This design was run with a modified .lib file in place of the original IHP SG13G2 PDK's. Gate delays, capacitances and power were changed (see the excerpt below), so these are not the results of the original IHP SG13G2. The PDK's .lef, .gds and wire RC files are unchanged.

--- src/rtl/pixel_stream_pkg.sv ---
// Shared types and defaults for the pixel stream transmitter.
// Defining PIXEL_STREAM_TX_SOF_EN adds a start-of-frame sideband bit to each beat.
package pixel_stream_pkg;

  typedef enum logic [1:0] {
    IDLE  = 2'd0,
    RUN   = 2'd1,
    DRAIN = 2'd2
  } state_t;

  localparam int DEF_DATA_W = 8;
  localparam int DEF_COLS   = 1024;
  localparam int DEF_ROWS   = 1024;

  typedef struct packed {
    logic last;
`ifdef PIXEL_STREAM_TX_SOF_EN
    logic user;
`endif
  } side_t;

  localparam int SIDE_W = $bits(side_t);

  function automatic int beat_w(input int data_w);
    return data_w + SIDE_W;
  endfunction

endpackage

--- src/rtl/pixel_stream_skid_buf.sv ---
// Two-entry valid/ready FIFO: a registered output stage backed by one skid slot.
module pixel_stream_skid_buf #(
  parameter int W = 9
) (
  input  logic         clk,
  input  logic         rst,
  input  logic         in_valid,
  input  logic [W-1:0] in_data,
  output logic         out_valid,
  input  logic         out_ready,
  output logic [W-1:0] out_data,
  output logic [1:0]   count
);

  logic         skid_vld;
  logic [W-1:0] skid_data;
  logic         pop;
  logic         load_out;

  assign pop      = out_valid && out_ready;
  assign load_out = !out_valid || pop;
  assign count    = {1'b0, out_valid} + {1'b0, skid_vld};

  always_ff @(posedge clk) begin
    if (rst) begin
      out_valid <= 1'b0;
      skid_vld  <= 1'b0;
    end else if (load_out) begin
      out_valid <= skid_vld || in_valid;
      skid_vld  <= skid_vld && in_valid;
    end else begin
      skid_vld  <= skid_vld || in_valid;
    end
  end

  // Output register is cleared on reset so the stream presents zeros when idle.
  always_ff @(posedge clk) begin
    if (rst) begin
      out_data <= '0;
    end else if (load_out && (skid_vld || in_valid)) begin
      out_data <= skid_vld ? skid_data : in_data;
    end
  end

  always_ff @(posedge clk) begin
    if ((load_out && skid_vld && in_valid) || (!load_out && in_valid)) begin
      skid_data <= in_data;
    end
  end

endmodule

--- src/rtl/pixel_stream_tx.sv ---
// Frame reader: walks a ROWS x COLS pixel memory in raster order onto an AXI-stream.
// Defining PIXEL_STREAM_TX_SOF_EN adds axi_user marking the first beat of each frame.
module pixel_stream_tx
  import pixel_stream_pkg::*;
#(
  parameter int DATA_W = DEF_DATA_W,
  parameter int COLS   = DEF_COLS,
  parameter int ROWS   = DEF_ROWS,
  parameter int ADDR_W = 20
) (
  input  logic              clk,
  input  logic              rst,
  input  logic              start,
  output logic              busy,
  output logic              done,
  output logic              mem_rd_en,
  output logic [ADDR_W-1:0] mem_addr,
  input  logic [DATA_W-1:0] mem_rd_data,
  output logic [DATA_W-1:0] axi_data,
  output logic              axi_valid,
  input  logic              axi_ready,
  output logic              axi_last,
  output logic              axi_keep
`ifdef PIXEL_STREAM_TX_SOF_EN
  ,
  output logic              axi_user
`endif
);

  localparam int COL_W  = $clog2(COLS);
  localparam int ROW_W  = (ROWS > 1) ? $clog2(ROWS) : 1;
  localparam int BEAT_W = beat_w(DATA_W);
  localparam logic [COL_W-1:0] COL_LAST = COL_W'(COLS - 1);
  localparam logic [ROW_W-1:0] ROW_LAST = ROW_W'(ROWS - 1);

  state_t            state;
  state_t            state_nxt;
  logic [COL_W-1:0]  col;
  logic [ROW_W-1:0]  row;
  logic [ADDR_W-1:0] addr;
  logic              rd_en;
  logic              done_nxt;
  logic              final_issue;
  logic              credit_ok;
  logic [1:0]        credit_used;
  logic [1:0]        buf_cnt;
  logic              pop;
  side_t             side_issue;
  logic              vld_p0;
  side_t             side_p0;
  logic [BEAT_W-1:0] beat_out;
  side_t             side_out;

  assign pop         = axi_valid && axi_ready;
  assign final_issue = (row == ROW_LAST) && (col == COL_LAST);
  // A pop this cycle frees a slot, which is what keeps the stream gap-free.
  assign credit_used = buf_cnt - {1'b0, pop} + {1'b0, vld_p0};
  assign credit_ok   = credit_used < 2'd2;

  assign side_issue.last = (col == COL_LAST);
`ifdef PIXEL_STREAM_TX_SOF_EN
  assign side_issue.user = (row == '0) && (col == '0);
`endif

  always_comb begin
    state_nxt = state;
    rd_en     = 1'b0;
    done_nxt  = 1'b0;
    case (state)
      IDLE: begin
        if (start) state_nxt = RUN;
      end
      RUN: begin
        if (credit_ok) begin
          rd_en = 1'b1;
          if (final_issue) state_nxt = DRAIN;
        end
      end
      DRAIN: begin
        if (!vld_p0 && (buf_cnt == 2'd1) && pop) begin
          state_nxt = IDLE;
          done_nxt  = 1'b1;
        end
      end
      default: state_nxt = IDLE;
    endcase
  end

  always_ff @(posedge clk) begin
    if (rst) begin
      state <= IDLE;
      done  <= 1'b0;
    end else begin
      state <= state_nxt;
      done  <= done_nxt;
    end
  end

  always_ff @(posedge clk) begin
    if (rst || (state == IDLE && start)) begin
      addr <= '0;
      col  <= '0;
      row  <= '0;
    end else if (rd_en) begin
      addr <= addr + 1'b1;
      if (col == COL_LAST) begin
        col <= '0;
        if (row != ROW_LAST) row <= row + 1'b1;
      end else begin
        col <= col + 1'b1;
      end
    end
  end

  // ---- stage p0: read in flight, sideband travels with it ----
  always_ff @(posedge clk) begin
    if (rst) vld_p0 <= 1'b0;
    else     vld_p0 <= rd_en;
    side_p0 <= side_issue;
  end

  // ---- stage p1: returned word captured into the skid buffer ----
  pixel_stream_skid_buf #(
    .W (BEAT_W)
  ) u_buf (
    .clk       (clk),
    .rst       (rst),
    .in_valid  (vld_p0),
    .in_data   ({mem_rd_data, side_p0}),
    .out_valid (axi_valid),
    .out_ready (axi_ready),
    .out_data  (beat_out),
    .count     (buf_cnt)
  );

  assign side_out  = side_t'(beat_out[SIDE_W-1:0]);
  assign axi_data  = beat_out[BEAT_W-1 -: DATA_W];
  assign axi_last  = axi_valid & side_out.last;
  assign axi_keep  = axi_valid;
`ifdef PIXEL_STREAM_TX_SOF_EN
  assign axi_user  = axi_valid & side_out.user;
`endif
  assign busy      = (state != IDLE);
  assign mem_rd_en = rd_en;
  assign mem_addr  = addr;

endmodule
--- config.mk ---
export PLATFORM = ihp-sg13g2
export DESIGN_NAME = pixel_stream_tx
export DESIGN_NICKNAME = d
export VERILOG_FILES = /design/src/rtl/pixel_stream_pkg.sv /design/src/rtl/pixel_stream_skid_buf.sv /design/src/rtl/pixel_stream_tx.sv
export SDC_FILE = /design/constraint.sdc
export NUM_CORES = 1
export LEC_CHECK = 0
export BUFFER_PORTS_ARGS = -buffer_cell sg13g2_buf_4
export CAP_MARGIN = 10
export CORE_ASPECT_RATIO = 1.4
export CORE_MARGIN = 20
export CORE_UTILIZATION = 40
export DETAILED_ROUTE_END_ITERATION = 8
export GPL_TIMING_DRIVEN = 0
export LIB_FILES = /design/modified/sg13g2_stdcell_typ_1p20V_25C.lib
export PLACE_DENSITY = 0.7
export SYNTH_ARGS = -nofsm -noshare
export SYNTH_HDL_FRONTEND = slang
export SYNTH_HIERARCHICAL = 1
export SYNTH_SLANG_ARGS = --single-unit
--- constraint.sdc ---
create_clock -name clk -period 6.43 [get_ports clk]
set_input_delay 0.643 -clock clk [delete_from_list [all_inputs] [get_ports clk]]
set_output_delay 0.643 -clock clk [all_outputs]
set_load 0.02 [all_outputs]
--- ihp-sg13g2_excerpts/config.mk ---
# From ihp-sg13g2/config.mk (excerpt)
# The design's config.mk overrides what is set with ?=.
export DONT_USE_CELLS += \
sg13g2_lgcp_1 \
sg13g2_sighold \
sg13g2_slgcp_1 \
sg13g2_dfrbp_2
export IO_PLACER_V ?= Metal2
export IO_PLACER_H ?= Metal3
export MIN_ROUTING_LAYER    ?= Metal2
export MAX_ROUTING_LAYER    ?= Metal5
--- ihp-sg13g2_excerpts/tech.lef ---
# From ihp-sg13g2/lef/sg13g2_tech.lef (excerpt)
LAYER Metal2
  TYPE ROUTING ;
  DIRECTION VERTICAL ;
  PITCH 0.48 ;
  WIDTH 0.20 ;
END Metal2
LAYER Metal3
  TYPE ROUTING ;
  DIRECTION HORIZONTAL ;
  PITCH 0.42 ;
  WIDTH 0.20 ;
END Metal3
LAYER Metal4
  TYPE ROUTING ;
  DIRECTION VERTICAL ;
  PITCH 0.48 ;
  WIDTH 0.20 ;
END Metal4
LAYER Metal5
  TYPE ROUTING ;
  DIRECTION HORIZONTAL ;
  PITCH 0.42 ;
  WIDTH 0.20 ;
END Metal5
# From ihp-sg13g2/lef/sg13g2_stdcell.lef (excerpt)
SITE CoreSite
  CLASS CORE ;
  SIZE 0.48 BY 3.78 ;
END CoreSite
--- ihp-sg13g2_excerpts/setRC.tcl ---
# From ihp-sg13g2/setRC.tcl (excerpt)
# Resistance in kohm and capacitance in pF, per um of wire. Final timing uses extracted values instead.
set_layer_rc -layer Metal2 -resistance 2.53519E-03 -capacitance 1.69121E-04
set_layer_rc -layer Metal3 -resistance 1.54329E-03 -capacitance 1.82832E-04
set_layer_rc -layer Metal4 -resistance 6.31424E-04 -capacitance 1.66454E-04
set_layer_rc -layer Metal5 -resistance 6.84051E-04 -capacitance 8.57431E-05
set_wire_rc -signal -resistance 2.07259E-03 -capacitance 1.73072E-04
set_wire_rc -clock -resistance 2.48603E-03 -capacitance 1.44812E-04
--- ihp-sg13g2_excerpts/modified/cells.lib ---
/* modified .lib: these are not the original PDK's values */
/* An excerpt, not the whole library; the values are the modified ones that the flow read. Cells:
   for some kinds of gate, the type with the most total area after synthesis of the first run. It
   also covers part of the worst setup path after synthesis of the first run. Some of that path's
   arcs have their delay table, with only the index points near the path's slews and loads. Where
   several tables fit an arc's edges, the slowest sets its delay; tables that set no delay on this
   path are left out. Further tables are examples, with their first few index points only. Other
   cells, attributes and tables are omitted. */
/* /design/modified/sg13g2_stdcell_typ_1p20V_25C.lib (modified) */
library (sg13g2_stdcell_typ_1p20V_25C) {
  delay_model : table_lookup;
  capacitive_load_unit (1,pf);
  leakage_power_unit : "1pW";
  time_unit : "1ns";
  voltage_unit : "1V";
  input_threshold_pct_fall : 50;
  input_threshold_pct_rise : 50;
  nom_voltage : 1.2;
  output_threshold_pct_fall : 50;
  output_threshold_pct_rise : 50;
  slew_lower_threshold_pct_fall : 20;
  slew_lower_threshold_pct_rise : 20;
  slew_upper_threshold_pct_fall : 80;
  slew_upper_threshold_pct_rise : 80;
  power_lut_template (POWER_7x7ds1) {
    variable_1 : input_transition_time;
    variable_2 : total_output_net_capacitance;
  }
  lu_table_template (TIMING_DELAY_7x7ds1) {
    variable_1 : input_net_transition;
    variable_2 : total_output_net_capacitance;
  }
  power_lut_template (passive_POWER_7x1ds1) {
    variable_1 : input_transition_time;
  }
  cell (sg13g2_a21oi_1) {
    area : 9.072;
    cell_leakage_power : 53.8042;
    pin (Y) {
      direction : "output";
      function : "!((A1*A2)+B1)";
      max_capacitance : 0.3;
      timing () {
        related_pin : "A1";
        timing_sense : negative_unate;
        timing_type : combinational;
        cell_rise (TIMING_DELAY_7x7ds1) {
          index_1 ("0.0186, 0.0966");
          index_2 ("0.001, 0.0234");
          values ( \
            "0.073649, 0.280564", \
            "0.114057, 0.331524" \
          );
        }
      }
    }
    pin (A1) {
      direction : "input";
      capacitance : 0.00271253;
      rise_capacitance : 0.00268733;
      fall_capacitance : 0.00273773;
    }
    pin (A2) {
      direction : "input";
      capacitance : 0.00274454;
      rise_capacitance : 0.00278624;
      fall_capacitance : 0.00270284;
    }
    pin (B1) {
      direction : "input";
      capacitance : 0.00259046;
      rise_capacitance : 0.00265392;
      fall_capacitance : 0.00252701;
    }
  }
  cell (sg13g2_and2_1) {
    area : 9.072;
    cell_leakage_power : 118.345;
    pin (X) {
      direction : "output";
      function : "(A*B)";
      max_capacitance : 0.3;
      timing () {
        related_pin : "A";
        timing_sense : positive_unate;
        timing_type : combinational;
        cell_rise (TIMING_DELAY_7x7ds1) {
          index_1 ("0.0186, 0.0966");
          index_2 ("0.001, 0.0234");
          values ( \
            "0.103424, 0.210728", \
            "0.15364, 0.262462" \
          );
        }
      }
    }
    pin (A) {
      direction : "input";
      capacitance : 0.00203405;
      rise_capacitance : 0.0020355;
      fall_capacitance : 0.00203259;
    }
    pin (B) {
      direction : "input";
      capacitance : 0.0020289;
      rise_capacitance : 0.0020716;
      fall_capacitance : 0.00198619;
    }
  }
  cell (sg13g2_buf_2) {
    area : 9.072;
    pin (X) {
      direction : "output";
      function : "A";
      max_capacitance : 0.6;
      timing () {
        related_pin : "A";
        timing_sense : positive_unate;
        timing_type : combinational;
        cell_rise (TIMING_DELAY_7x7ds1) {
          index_1 ("0.0966, 0.174");
          index_2 ("0.001, 0.0468");
          values ( \
            "0.172055, 0.30309", \
            "0.216629, 0.350389" \
          );
        }
      }
    }
    pin (A) {
      direction : "input";
      capacitance : 0.00314311;
      rise_capacitance : 0.0031956;
      fall_capacitance : 0.00309062;
    }
  }
  cell (sg13g2_buf_4) {
    area : 14.5152;
    cell_leakage_power : 168.677;
    pin (X) {
      direction : "output";
      function : "A";
      max_capacitance : 1.2;
    }
    pin (A) {
      direction : "input";
      capacitance : 0.00444258;
      rise_capacitance : 0.00463104;
      fall_capacitance : 0.00425413;
    }
  }
  cell (sg13g2_dfrbpq_1) {
    area : 48.9888;
    cell_leakage_power : 490.095;
    pin (Q) {
      direction : "output";
      function : "IQ";
      max_capacitance : 0.3;
      timing () {
        related_pin : "CLK";
        timing_sense : non_unate;
        timing_type : rising_edge;
        cell_rise (TIMING_DELAY_7x7ds1) {
          index_1 ("0.0186, 0.0966");
          index_2 ("0.001, 0.0234, 0.039");
          values ( \
            "0.189138, 0.268083, 0.320495", \
            "0.234598, 0.314239, 0.366792" \
          );
        }
      }
    }
    pin (CLK) {
      direction : "input";
      capacitance : 0.00249271;
      rise_capacitance : 0.00267242;
      fall_capacitance : 0.00228306;
      internal_power () {
        rise_power (passive_POWER_7x1ds1) {
          index_1 ("0.0186, 0.0966");
          values ( \
            "0.00916884, 0.00884821" \
          );
        }
      }
    }
    pin (D) {
      direction : "input";
      capacitance : 0.00127766;
      rise_capacitance : 0.00126858;
      fall_capacitance : 0.00128675;
    }
    pin (RESET_B) {
      direction : "input";
      capacitance : 0.00457799;
      rise_capacitance : 0.00458693;
      fall_capacitance : 0.00457054;
    }
    ff (IQ,IQN) {
      clear : "RESET_B'";
      clocked_on : "CLK";
      next_state : "D";
    }
  }
  cell (sg13g2_inv_1) {
    area : 5.4432;
    cell_leakage_power : 40.322;
    pin (Y) {
      direction : "output";
      function : "!(A)";
      max_capacitance : 0.3;
    }
    pin (A) {
      direction : "input";
      capacitance : 0.00275275;
      rise_capacitance : 0.00280243;
      fall_capacitance : 0.00270308;
    }
  }
  cell (sg13g2_inv_2) {
    area : 7.2576;
    pin (Y) {
      direction : "output";
      function : "!(A)";
      max_capacitance : 0.6;
      timing () {
        related_pin : "A";
        timing_sense : negative_unate;
        timing_type : combinational;
        cell_rise (TIMING_DELAY_7x7ds1) {
          index_1 ("0.0186, 0.0966");
          index_2 ("0.001, 0.0468");
          values ( \
            "0.0366577, 0.172819", \
            "0.0690102, 0.259768" \
          );
        }
      }
    }
    pin (A) {
      direction : "input";
      capacitance : 0.00544788;
      rise_capacitance : 0.00554534;
      fall_capacitance : 0.00535042;
    }
  }
  cell (sg13g2_mux2_1) {
    area : 18.144;
    cell_leakage_power : 140.413;
    pin (X) {
      direction : "output";
      function : "(!S*A0)+(S*A1)";
      max_capacitance : 0.3;
      internal_power () {
        related_pin : "S";
        rise_power (POWER_7x7ds1) {
          index_1 ("0.0186, 0.0966");
          index_2 ("0.001, 0.0234");
          values ( \
            "0.00880447, 0.00917365", \
            "0.00871587, 0.00906633" \
          );
        }
      }
    }
    pin (A0) {
      direction : "input";
      capacitance : 0.00241908;
      rise_capacitance : 0.00245602;
      fall_capacitance : 0.00238213;
    }
    pin (A1) {
      direction : "input";
      capacitance : 0.00250961;
      rise_capacitance : 0.0025464;
      fall_capacitance : 0.00247282;
    }
    pin (S) {
      direction : "input";
      capacitance : 0.00439377;
      rise_capacitance : 0.00443403;
      fall_capacitance : 0.00435351;
    }
  }
  cell (sg13g2_mux2_2) {
    area : 19.9584;
    pin (X) {
      direction : "output";
      function : "(!S*A0)+(S*A1)";
      max_capacitance : 0.6;
      timing () {
        related_pin : "A0";
        timing_sense : positive_unate;
        timing_type : combinational;
        cell_rise (TIMING_DELAY_7x7ds1) {
          index_1 ("0.0186, 0.0966");
          index_2 ("0.001, 0.0468, 0.078");
          values ( \
            "0.113414, 0.21138, 0.267087", \
            "0.160888, 0.259418, 0.315033" \
          );
        }
      }
    }
    pin (A0) {
      direction : "input";
      capacitance : 0.00241171;
      rise_capacitance : 0.00244605;
      fall_capacitance : 0.00237736;
    }
    pin (A1) {
      direction : "input";
      capacitance : 0.00250148;
      rise_capacitance : 0.00253595;
      fall_capacitance : 0.00246702;
    }
    pin (S) {
      direction : "input";
      capacitance : 0.0043867;
      rise_capacitance : 0.00442708;
      fall_capacitance : 0.0043463;
    }
  }
  cell (sg13g2_nand2_1) {
    area : 7.2576;
    cell_leakage_power : 35.7481;
    pin (Y) {
      direction : "output";
      function : "!(A*B)";
      max_capacitance : 0.3;
      timing () {
        related_pin : "A";
        timing_sense : negative_unate;
        timing_type : combinational;
        cell_rise (TIMING_DELAY_7x7ds1) {
          index_1 ("0.0186, 0.0966, 0.174");
          index_2 ("0.001, 0.0234, 0.039");
          values ( \
            "0.0336226, 0.128553, 0.192542", \
            "0.0646843, 0.191679, 0.257951", \
            "0.0801854, 0.241696, 0.315882" \
          );
        }
      }
    }
    pin (A) {
      direction : "input";
      capacitance : 0.00274163;
      rise_capacitance : 0.00278126;
      fall_capacitance : 0.00270201;
    }
    pin (B) {
      direction : "input";
      capacitance : 0.00282921;
      rise_capacitance : 0.00294123;
      fall_capacitance : 0.00271719;
    }
  }
  cell (sg13g2_nor2_1) {
    area : 7.2576;
    cell_leakage_power : 65.5096;
    pin (Y) {
      direction : "output";
      function : "!(A+B)";
      max_capacitance : 0.3;
      timing () {
        related_pin : "A";
        timing_sense : negative_unate;
        timing_type : combinational;
        cell_rise (TIMING_DELAY_7x7ds1) {
          index_1 ("0.0186, 0.0966, 0.174");
          index_2 ("0.001, 0.0234, 0.039");
          values ( \
            "0.0515959, 0.212688, 0.323116", \
            "0.080701, 0.250969, 0.361769", \
            "0.0965156, 0.284371, 0.396584" \
          );
        }
      }
      internal_power () {
        related_pin : "B";
        rise_power (POWER_7x7ds1) {
          index_1 ("0.0186, 0.0966, 0.174");
          index_2 ("0.001, 0.0234, 0.039");
          values ( \
            "0.00212556, 0.00252312, 0.00252551", \
            "0.00204618, 0.0022821, 0.0023159", \
            "0.00219281, 0.00226105, 0.00227917" \
          );
        }
      }
    }
    pin (A) {
      direction : "input";
      capacitance : 0.00261498;
      rise_capacitance : 0.00259047;
      fall_capacitance : 0.00263949;
    }
    pin (B) {
      direction : "input";
      capacitance : 0.00251039;
      rise_capacitance : 0.00257378;
      fall_capacitance : 0.00244699;
    }
  }
  cell (sg13g2_o21ai_1) {
    area : 9.072;
    cell_leakage_power : 91.1808;
    pin (Y) {
      direction : "output";
      function : "!((A1+A2)*B1)";
      max_capacitance : 0.3;
      timing () {
        related_pin : "A1";
        timing_sense : negative_unate;
        timing_type : combinational;
        cell_rise (TIMING_DELAY_7x7ds1) {
          index_1 ("0.0186, 0.0966");
          index_2 ("0.001, 0.0234, 0.039");
          values ( \
            "0.133015, 0.445018, 0.658658", \
            "0.189743, 0.509504, 0.723707" \
          );
        }
      }
    }
    pin (A1) {
      direction : "input";
      capacitance : 0.0034727;
      rise_capacitance : 0.00356811;
      fall_capacitance : 0.00337729;
    }
    pin (A2) {
      direction : "input";
      capacitance : 0.00344082;
      rise_capacitance : 0.00363337;
      fall_capacitance : 0.00324827;
    }
    pin (B1) {
      direction : "input";
      capacitance : 0.00330592;
      rise_capacitance : 0.00339861;
      fall_capacitance : 0.00321323;
    }
  }
  cell (sg13g2_or2_1) {
    area : 9.072;
    pin (X) {
      direction : "output";
      function : "(A+B)";
      max_capacitance : 0.3;
      timing () {
        related_pin : "A";
        timing_sense : positive_unate;
        timing_type : combinational;
        cell_rise (TIMING_DELAY_7x7ds1) {
          index_1 ("0.174, 0.3294");
          index_2 ("0.001, 0.0234, 0.039");
          values ( \
            "0.220894, 0.347544, 0.429221", \
            "0.286113, 0.416328, 0.497811" \
          );
        }
      }
    }
    pin (A) {
      direction : "input";
      capacitance : 0.00249344;
      rise_capacitance : 0.00248389;
      fall_capacitance : 0.00250297;
    }
    pin (B) {
      direction : "input";
      capacitance : 0.00232009;
      rise_capacitance : 0.00237245;
      fall_capacitance : 0.00226772;
    }
  }
  cell (sg13g2_or3_1) {
    area : 12.7008;
    cell_leakage_power : 95.0999;
    pin (X) {
      direction : "output";
      function : "(A+B+C)";
      max_capacitance : 0.3;
    }
    pin (A) {
      direction : "input";
      capacitance : 0.00262017;
      rise_capacitance : 0.00263086;
      fall_capacitance : 0.0026095;
    }
    pin (B) {
      direction : "input";
      capacitance : 0.00255291;
      rise_capacitance : 0.00259002;
      fall_capacitance : 0.00251579;
    }
    pin (C) {
      direction : "input";
      capacitance : 0.00242711;
      rise_capacitance : 0.00252438;
      fall_capacitance : 0.00232985;
    }
  }
  cell (sg13g2_tiehi) {
    area : 7.2576;
    cell_leakage_power : 30.1944;
    pin (L_HI) {
      direction : "output";
      function : "1";
    }
  }
  cell (sg13g2_xnor2_1) {
    area : 14.5152;
    cell_leakage_power : 107.122;
    pin (Y) {
      direction : "output";
      function : "!(A^B)";
      max_capacitance : 0.3;
    }
    pin (A) {
      direction : "input";
      capacitance : 0.00612775;
      rise_capacitance : 0.00616393;
      fall_capacitance : 0.00609157;
    }
    pin (B) {
      direction : "input";
      capacitance : 0.00554626;
      rise_capacitance : 0.00556947;
      fall_capacitance : 0.00552304;
    }
  }
  cell (sg13g2_xor2_1) {
    area : 14.5152;
    pin (X) {
      direction : "output";
      function : "(A^B)";
      max_capacitance : 0.3;
      timing () {
        related_pin : "B";
        timing_sense : positive_unate;
        timing_type : combinational;
        when : "!A";
        cell_rise (TIMING_DELAY_7x7ds1) {
          index_1 ("0.174, 0.3294");
          index_2 ("0.001, 0.0234, 0.039");
          values ( \
            "0.226893, 0.459603, 0.619112", \
            "0.282849, 0.516131, 0.676021" \
          );
        }
      }
    }
    pin (A) {
      direction : "input";
      capacitance : 0.00626234;
      rise_capacitance : 0.00633688;
      fall_capacitance : 0.0061878;
    }
    pin (B) {
      direction : "input";
      capacitance : 0.00559781;
      rise_capacitance : 0.00568628;
      fall_capacitance : 0.00550935;
    }
  }
}
# results with the modified .lib
## Use of the excerpt's cells after synthesis of the first run

Cells by type:

| cell | count | area of all instances (µm²) |
|---|---|---|
| dfrbpq_1 | 65 | 3184.3 |
| mux2_1 | 41 | 743.9 |
| nor2_1 | 41 | 297.6 |
| a21oi_1 | 27 | 244.9 |
| and2_1 | 20 | 181.4 |
| o21ai_1 | 15 | 136.1 |
| inv_1 | 22 | 119.8 |
| nand2_1 | 16 | 116.1 |
| buf_4 | 6 | 87.1 |
| or3_1 | 4 | 50.8 |
| xnor2_1 | 3 | 43.5 |
| mux2_2 | 2 | 39.9 |
| buf_2 | 4 | 36.3 |
| or2_1 | 4 | 36.3 |
| tiehi | 2 | 14.5 |
| xor2_1 | 1 | 14.5 |
| inv_2 | 1 | 7.3 |
| types not in the excerpt (20) | 93 | 1021.5 |
| total | 367 | 6375.8 |

## Cell delays on the worst setup path before layout of the first run

OpenSTA, ideal clock, no wires.

- Path type: reg2out
- Clock arrival at the launching flip-flop: 0.0000 ns

Arc by arc:

| cell | pins | edge in and out | input slew (ns) | output load (pF) | cell delay (ns) |
|---|---|---|---|---|---|
| dfrbpq_1 | CLK to Q | rise to rise | 0.0000 | 0.0226 | 0.2541 |
| buf_2 | A to X | rise to rise | 0.1208 | 0.0421 | 0.3044 |
| xor2_1 | B to X | rise to rise | 0.1768 | 0.0080 | 0.3011 |
| or2_1 | A to X | rise to rise | 0.1959 | 0.0024 | 0.2383 |
| mux2_2 | A0 to X | rise to rise | 0.0519 | 0.0100 | 0.1530 |
| mux2_2 | S to X | rise to fall | 0.0550 | 0.0042 | 0.2282 |
| buf_4 | A to X | fall to fall | 0.0492 | 0.0191 | 0.1651 |
| inv_2 | A to Y | fall to rise | 0.0561 | 0.0301 | 0.1554 |
| buf_8 | A to X | rise to rise | 0.1490 | 0.0515 | 0.2406 |

- Data arrival time: 2.0401 ns
- Data required time: 5.7870 ns
- Setup slack: 3.7469 ns

# results with the modified .lib
==> metrics.txt, run 1 <==
hold_ws=252.1 ps; Final #Nets=527; top-area cell type share of the netlist area=49.94%; wl on Metal2=6913 µm; WP data arrival=4120 ps; Slew Viols, Final=0; Area contributors post-synth=dfrbpq_1 50%, mux2_1 12%, nor2_1 4.7%; GRT Residual Overflow=0; Seq/Total Area, Yosys=49.94%; Buffers on Ports=45; die footprint=27,780 µm²; I/O Pins=46; placed cell count=496; wirelength, routed=11,830 µm; clk root buf=buf_8; overall die height=189.4 µm; clk sinks=65; Crit path required time=5790 ps; WL Metal3=4462 µm; Starting Density=41.84%; share of post-route cells with drive strength above 1=16.48%; yosys warns=4; hold_buf cts=0; max-fanout violation count=1; Cell Rows=38; vias in the first global route=2,870; clk slew on worst S/H paths=70 ps; initial antenna violation count=0; Post-Syn Area=6376 µm²; vias per cell=5.606; Tmin final=4762 ps; Seq cells post-synth=65; Peak supply drop=1.333 mV; Worst-Margin Slew=459.4 ps; largest area contributor in the netlist=dfrbpq_1; H-tree depth=4; Cell variety after synth=37; clock buffer depth=2; hpwl dp=9255 µm; Fin Clk Skew=6.684 ps; DR top layer=Metal4; failing checks=max-fanout violations; status=finished, violations left; vias post-DR=2,960; post-synthesis xor/xnor area fraction=0.9106%; Setup CP Type=reg -> out; Clock Latency Late Sink=650 ps; DRC Markers=0; Hold WC Path Type=in -> reg; placer congestion estimate=0.5062; area of the core=15,240 µm²; mux contribution to synthesized area=12.29%; TNS Setup=0 ps; Max Cap Viol=0; # resized after CTS=0; Tot GR Track Use=6.185%; Metal4 WL=449 µm; # Taps=0; syn_area_per_cell=17.37 µm²; CTS tree=done; final hold viol count=0; unrepaired setup endpoints after global routing=false; Post-synth top flop=dfrbpq_1; CTS Buf Count=17; # Post-CTS Setup Buffers=0; compound-gate portion of the synthesized area=6.573%; die width=146.7 µm; leakage dissipation=264.8 nW; DR WL/cell=22.40 µm; largest net degree at the start of global routing=17; worst-path fanout max=8; simple-gate portion of the synthesized area=24.47%; Rel. slew slack=81.68%; DR iter-0 viols=150; DRT Pass-1 Iters=4; most frequent cells in the layout=65 x dfrbpq_1, 65 x tiehi, 51 x buf_4; Non-Filler Instances=528; largest family of logic cells by synthesized area=simple AND/OR/NAND/NOR gates; fmax=0.2100 GHz; CP Launch Type=register; first-pass GRT wire length=18,970 µm; Post-Syn Instances=367; DRT antenna net count=0; PD cells=136.3 nW/µm²; Final setup viols=0; antenna cells=0; ratio of final minimum period to clock period=74.05%; Worst Setup End Kind=output port; Area Growth Syn to Fin=33.27%
through the flow:
step / utilization [%] / instance area (µm²) / setup WS (ps) / total power [mW]
floorplan: - / 6833 / 3747 / 0.5168
global placement: 49.13 / 7486 / 3235 / 0.5386
detailed placement: 50.13 / 7639 / 2338 / 0.5438
CTS: 55.76 / 8497 / 1613 / 1.171
global route: 55.76 / 8497 / 1337 / 1.198
finish: 55.76 / 8497 / 1668 / 1.158
per-layer routing:
layer / GRT usage, % / vias up
Metal1: - / 1571
Metal4: 0 / 0
Metal3: 8.238 / 69
Metal2: 17.65 / 1320
Metal5: 0 / -
area by class of cell:
type                       instances  area (µm²)
inverter                          23       127.0
timing repair buffer              66       805.6
sequential                        65        3184
fill                             826        6741
tie                               65       471.7
buffer                            20       228.6
multi-input combinational        257        2821
clock buffer                      32       858.2
logic make-up (layout without fill, tap and decap cells):
family | Yosys count | count (layout)
compound gates | 45 | 45
buf+inv | 43 | 141
simple gates | 165 | 165
flops | 65 | 65
xor+xnor | 4 | 4
other cells | 2 | 65
mux | 43 | 43
cell usage after synthesis (2+ instances only):
| library cell | instances |
|---|---|
| dfrbpq_1 | 65 |
| mux2_1 | 41 |
| nor2_1 | 41 |
| nor3_1 | 30 |
| a21oi_1 | 27 |
| inv_1 | 22 |
| and2_1 | 20 |
| nand2_1 | 16 |
| o21ai_1 | 15 |
| nor4_1 | 12 |
| buf_1 | 8 |
| nand3b_1 | 8 |
| nand4_1 | 8 |
| nand3_1 | 7 |
| buf_4 | 6 |
| buf_2 | 4 |
| nor4_2 | 4 |
| or2_1 | 4 |
| or3_1 | 4 |
| xnor2_1 | 3 |
| and4_1 | 2 |
| buf_8 | 2 |
| mux2_2 | 2 |
| nand2b_1 | 2 |
| tiehi | 2 |
state kept, by name, summed over array words and instances, names as in the netlist, 2 cells and up:
name	count
u_buf/out_data	9
row	10
mem_addr	20
u_buf/skid_data	9
col	10
state	2
path summary, 6_finish.rpt:
check / start / depth (start not counted) / end / slack [ps]
worst max-delay path: u_buf/skid_vld / 11 / mem_rd_en / 1670
worst min-delay path: rst / 2 / vld_p0 / 250
worst max register to register: u_buf/skid_vld / 11 / mem_addr[4] / 2680
worst min register to register: u_buf/out_data[5] / 2 / u_buf/out_data[5] / 400
worst max-delay path: stages, from the launching register on:
cell and delay, ps:
dfrbpq_1 320, buf_2 250, buf_1 380, xor2_1 390, or2_1 260, mux2_2 160
mux2_2 240, buf_4 180, inv_2 250, buf_8 260, buf_1 380, buf_4 400
report_power, final:
| group | internal (mW) | switching [mW] | total (mW) |
|---|---|---|---|
| sequential | 0.468 | 0.00687 | 0.475 |
| combinational | 0.0281 | 0.0315 | 0.0597 |
| clock | 0.466 | 0.158 | 0.624 |
(Power assumes the default switching activity.)
==> inputs of run 2 (changes only) <==
ABC_AREA = 1   (was unset)
PLACE_DENSITY = 0.71   (was 0.7)
clock period = 4.9 ns   (was 6.43 ns; I/O delays follow)
# results with the modified .lib
==> run 2 against run 1 <==
The run still ends with max-fanout violations unresolved. Core utilization shrank 0.21 points. Register-to-register slack lost 1200 ps. Via count decreased by 8.4%. Non-clock buffer count shrank 20. Setup slack lost 230 ps. Combinational power rose by 32%. Flip-flop and latch count unchanged. First-iteration DRC count fell by 19%. Highest routed layer unchanged.
==> metrics.txt, run 2 <==
status=finished, violations left (unchanged); failing checks=max-fanout violations (unchanged); max incr delay on CP=330 ps (was 400 ps); Post-Syn Instances=387 (was 367); Worst-Margin Slew=365.4 ps (was 459.4 ps); Slew Viols, Final=0 (unchanged); vias post-DR=2,710 (was 2,960); Final WS setup=1437 ps (was 1668 ps); WP data arrival=3950 ps (was 4120 ps); Worst Setup End Kind=register (was output port); clk slew on worst S/H paths=70 ps (about the same); commonest non-fill, non-tap cell in the layout=nor2_1; slowest CP cell=buf_1 (was buf_4); # resized after CTS=0 (unchanged); first-pass GRT wire length=16,550 µm (was 18,970 µm); unrepaired setup endpoints after global routing=false (unchanged); GRT Residual Overflow=0 (unchanged); Crit path buffers/inverters=6 (was 7); wl on Metal2=5729 µm (was 6913 µm); placer congestion estimate=0.5058 (was 0.5062); leakage dissipation=248.1 nW (was 264.8 nW); Area Growth Syn to Fin=35.08% (was 33.27%); area of the core=14,300 µm² (was 15,240 µm²); share of post-route cells with drive strength above 1=20.37% (was 16.48%); crit path cell chain=inv_4 > buf_4 > buf_1 > nor2_1 > nor2_1 > nor2b_2 > nor2_1 > nor2_1 > nor2_2 > nor2_2 > inv_8 > buf_1 > nor2_2 > nand2_2 > inv_4 > nand2_2 > nor2b_2 > nand2_2 > nor2_2 > nor2_2 > nor3_2 (was buf_2 > buf_1 > xor2_1 > or2_1 > mux2_2 > mux2_2 > buf_4 > inv_2 > buf_8 > buf_1 > buf_4); wirelength, routed=10,090 µm (was 11,830 µm); I/O Pins=46 (unchanged); Cell variety after synth=25 (was 37); Clock Latency Late Sink=660 ps (was 650 ps); die width=142.5 µm (was 146.7 µm); hpwl dp=7906 µm (was 9255 µm); Buffers on Ports=45 (unchanged); Starting Density=41.12% (was 41.84%); Setup CP Type=reg -> reg (was reg -> out); Hold WC Path Type=in -> reg (unchanged); yosys warns=4 (unchanged); largest area contributor in the netlist=dfrbpq_1 (unchanged); die footprint=26,140 µm² (was 27,780 µm²); clk root buf=buf_8 (unchanged); DR WL/cell=18.68 µm (was 22.40 µm); Peak supply drop=4.336 mV (was 1.333 mV); DRT antenna net count=0 (unchanged); Post-Syn Area=5880 µm² (was 6376 µm²); delay-heaviest family, CP=simple AND/OR/NAND/NOR gates (was buffers and inverters); fmax=0.2888 GHz; # Taps=0 (unchanged); PD cells=193.2 nW/µm² (was 136.3 nW/µm²); DR iter-0 viols=122 (was 150); Rel. slew slack=85.43% (was 81.68%); Seq cells post-synth=65 (unchanged); Tot GR Track Use=5.722% (was 6.185%); Fin Clk Skew=18.17 ps (was 6.684 ps); Non-Filler Instances=540 (was 528); TNS Setup=0 ps (unchanged); H-tree depth=4 (unchanged); flip-flop count of the largest register after layout=20 (unchanged); DRC Markers=0 (unchanged); top-count cell post-synth=nor2_1 (was dfrbpq_1); # Post-CTS Setup Buffers=0 (unchanged); Area contributors post-synth=dfrbpq_1 54%, nor2_1 12%, nor3_1 8.9% (was dfrbpq_1 50%, mux2_1 12%, nor2_1 4.7%); syn_area_per_cell=15.20 µm² (was 17.37 µm²); initial antenna violation count=0 (unchanged); Seq/Total Area, Yosys=54.15% (was 49.94%); largest net degree at the start of global routing=17 (unchanged); placed cell count=508 (was 496); clock buffer depth=2 (unchanged); most used cell, CP=nor2_2; antenna cells=0 (unchanged); final hold viol count=0 (unchanged); Post-synth top flop=dfrbpq_1 (unchanged); hold_ws=104.2 ps (was 252.1 ps); worst-path fanout max=8 (unchanged); Crit path required time=5390 ps (was 5790 ps); CTS Buf Count=17 (unchanged); Max Cap Viol=0 (unchanged); top-area cell type share of the netlist area=54.15% (was 49.94%); CP Launch Type=register (unchanged); max-fanout violation count=1 (unchanged); hold_buf cts=0 (unchanged); Final setup viols=0 (unchanged); ratio of final minimum period to clock period=70.66%; CTS tree=done (unchanged); vias per cell=5.019 (was 5.606); top post-synthesis cells by count=100 x nor2_1, 65 x dfrbpq_1, 58 x nor3_1, 42 x nand2_1, 32 x inv_1 (was 65 x dfrbpq_1, 41 x mux2_1, 41 x nor2_1, 30 x nor3_1, 27 x a21oi_1); WL Metal3=4238 µm (was 4462 µm); vias in the first global route=2,780 (was 2,870); Tmin final=3463 ps; clk sinks=65 (unchanged); overall die height=183.5 µm (was 189.4 µm); Final #Nets=539 (was 527); Place WS=1447 ps (was 2338 ps); DRT Pass-1 Iters=4 (unchanged); Cell Rows=37 (was 38); Metal4 WL=119 µm (was 449 µm); most frequent cells in the layout=100 x nor2_1, 65 x dfrbpq_1, 65 x tiehi (was 65 x dfrbpq_1, 65 x tiehi, 51 x buf_4)
## run 2: changes by cell type after synthesis, sizes merged, moves of 19 or more
cell   before  now
a21oi      27    5
inv        23   42
mux2       43    0
nand2      17   53
nor2       42  112
nor3       30   64
## run 2: worst reg2reg max path, stage by stage (launching register included)
cell and delay (ps):
dfrbpq_1 300, inv_4 90, buf_4 200, buf_1 320, nor2_1 160, nor2_1 160
nor2b_2 190, nor2_1 70, nor2_1 90, nor2_2 90, nor2_2 260, inv_8 100
buf_1 330, nor2_2 170, nand2_2 130, inv_4 90, nand2_2 90, nor2b_2 110
nand2_2 120, nor2_2 110, nor2_2 60, nor3_2 70
## run 2: final cells by class
type / count / area, µm²
timing repair buffer: 58 / 747.5
tie: 65 / 471.7
inverter: 42 / 268.5
fill: 812 / 6356
buffer: 8 / 72.58
sequential: 65 / 3184
multi-input combinational: 270 / 2341
clock buffer: 32 / 858.2
## run 2: cell families (layout without fill, tap and decap cells)
logic type                Yosys count  in the layout  share of synthesized area [%]
AOI/OAI and AO/OA                   6              6                         0.9256
xor gates and xnor gates            1              1                         0.2468
buffers and inverters              50            140                          5.801
DFF                                65             65                          54.15
other                               2             65                         0.2468
and+or+nand+nor                   263            263                          38.63
## run 2: layer usage
metal / share of wire, % / track usage [%]
Metal3: 42 / 8.524
Metal4: 1.2 / 0
Metal5: 0 / 0
Metal2: 57 / 15.07
## run 2: per-stage QoR
stage	util, %	power (mW)	instance area (µm²)
6_report	55.55	1.534	7943
5_1_grt	55.55	1.590	7943
4_1_cts	55.55	1.550	7943
3_5_place_dp	49.55	0.7255	7085
3_3_place_gp	48.89	0.7193	6991
2_1_floorplan	-	0.6882	6338
## run 2: final timing paths
path / from / to / slack (ps) / cells after the start
worst max-delay path: u_buf/skid_vld / mem_addr[7] / 1440 / 21
worst min-delay path: rst / done / 100 / 2
worst max register to register: u_buf/skid_vld / mem_addr[7] / 1440 / 21
worst min register to register: u_buf/skid_data[7] / u_buf/skid_data[7] / 380 / 2
## run 2: power breakdown
part | switching [mW] | internal, mW
registers | 0.0110 | 0.623
clock network | 0.209 | 0.612
logic | 0.0456 | 0.0332
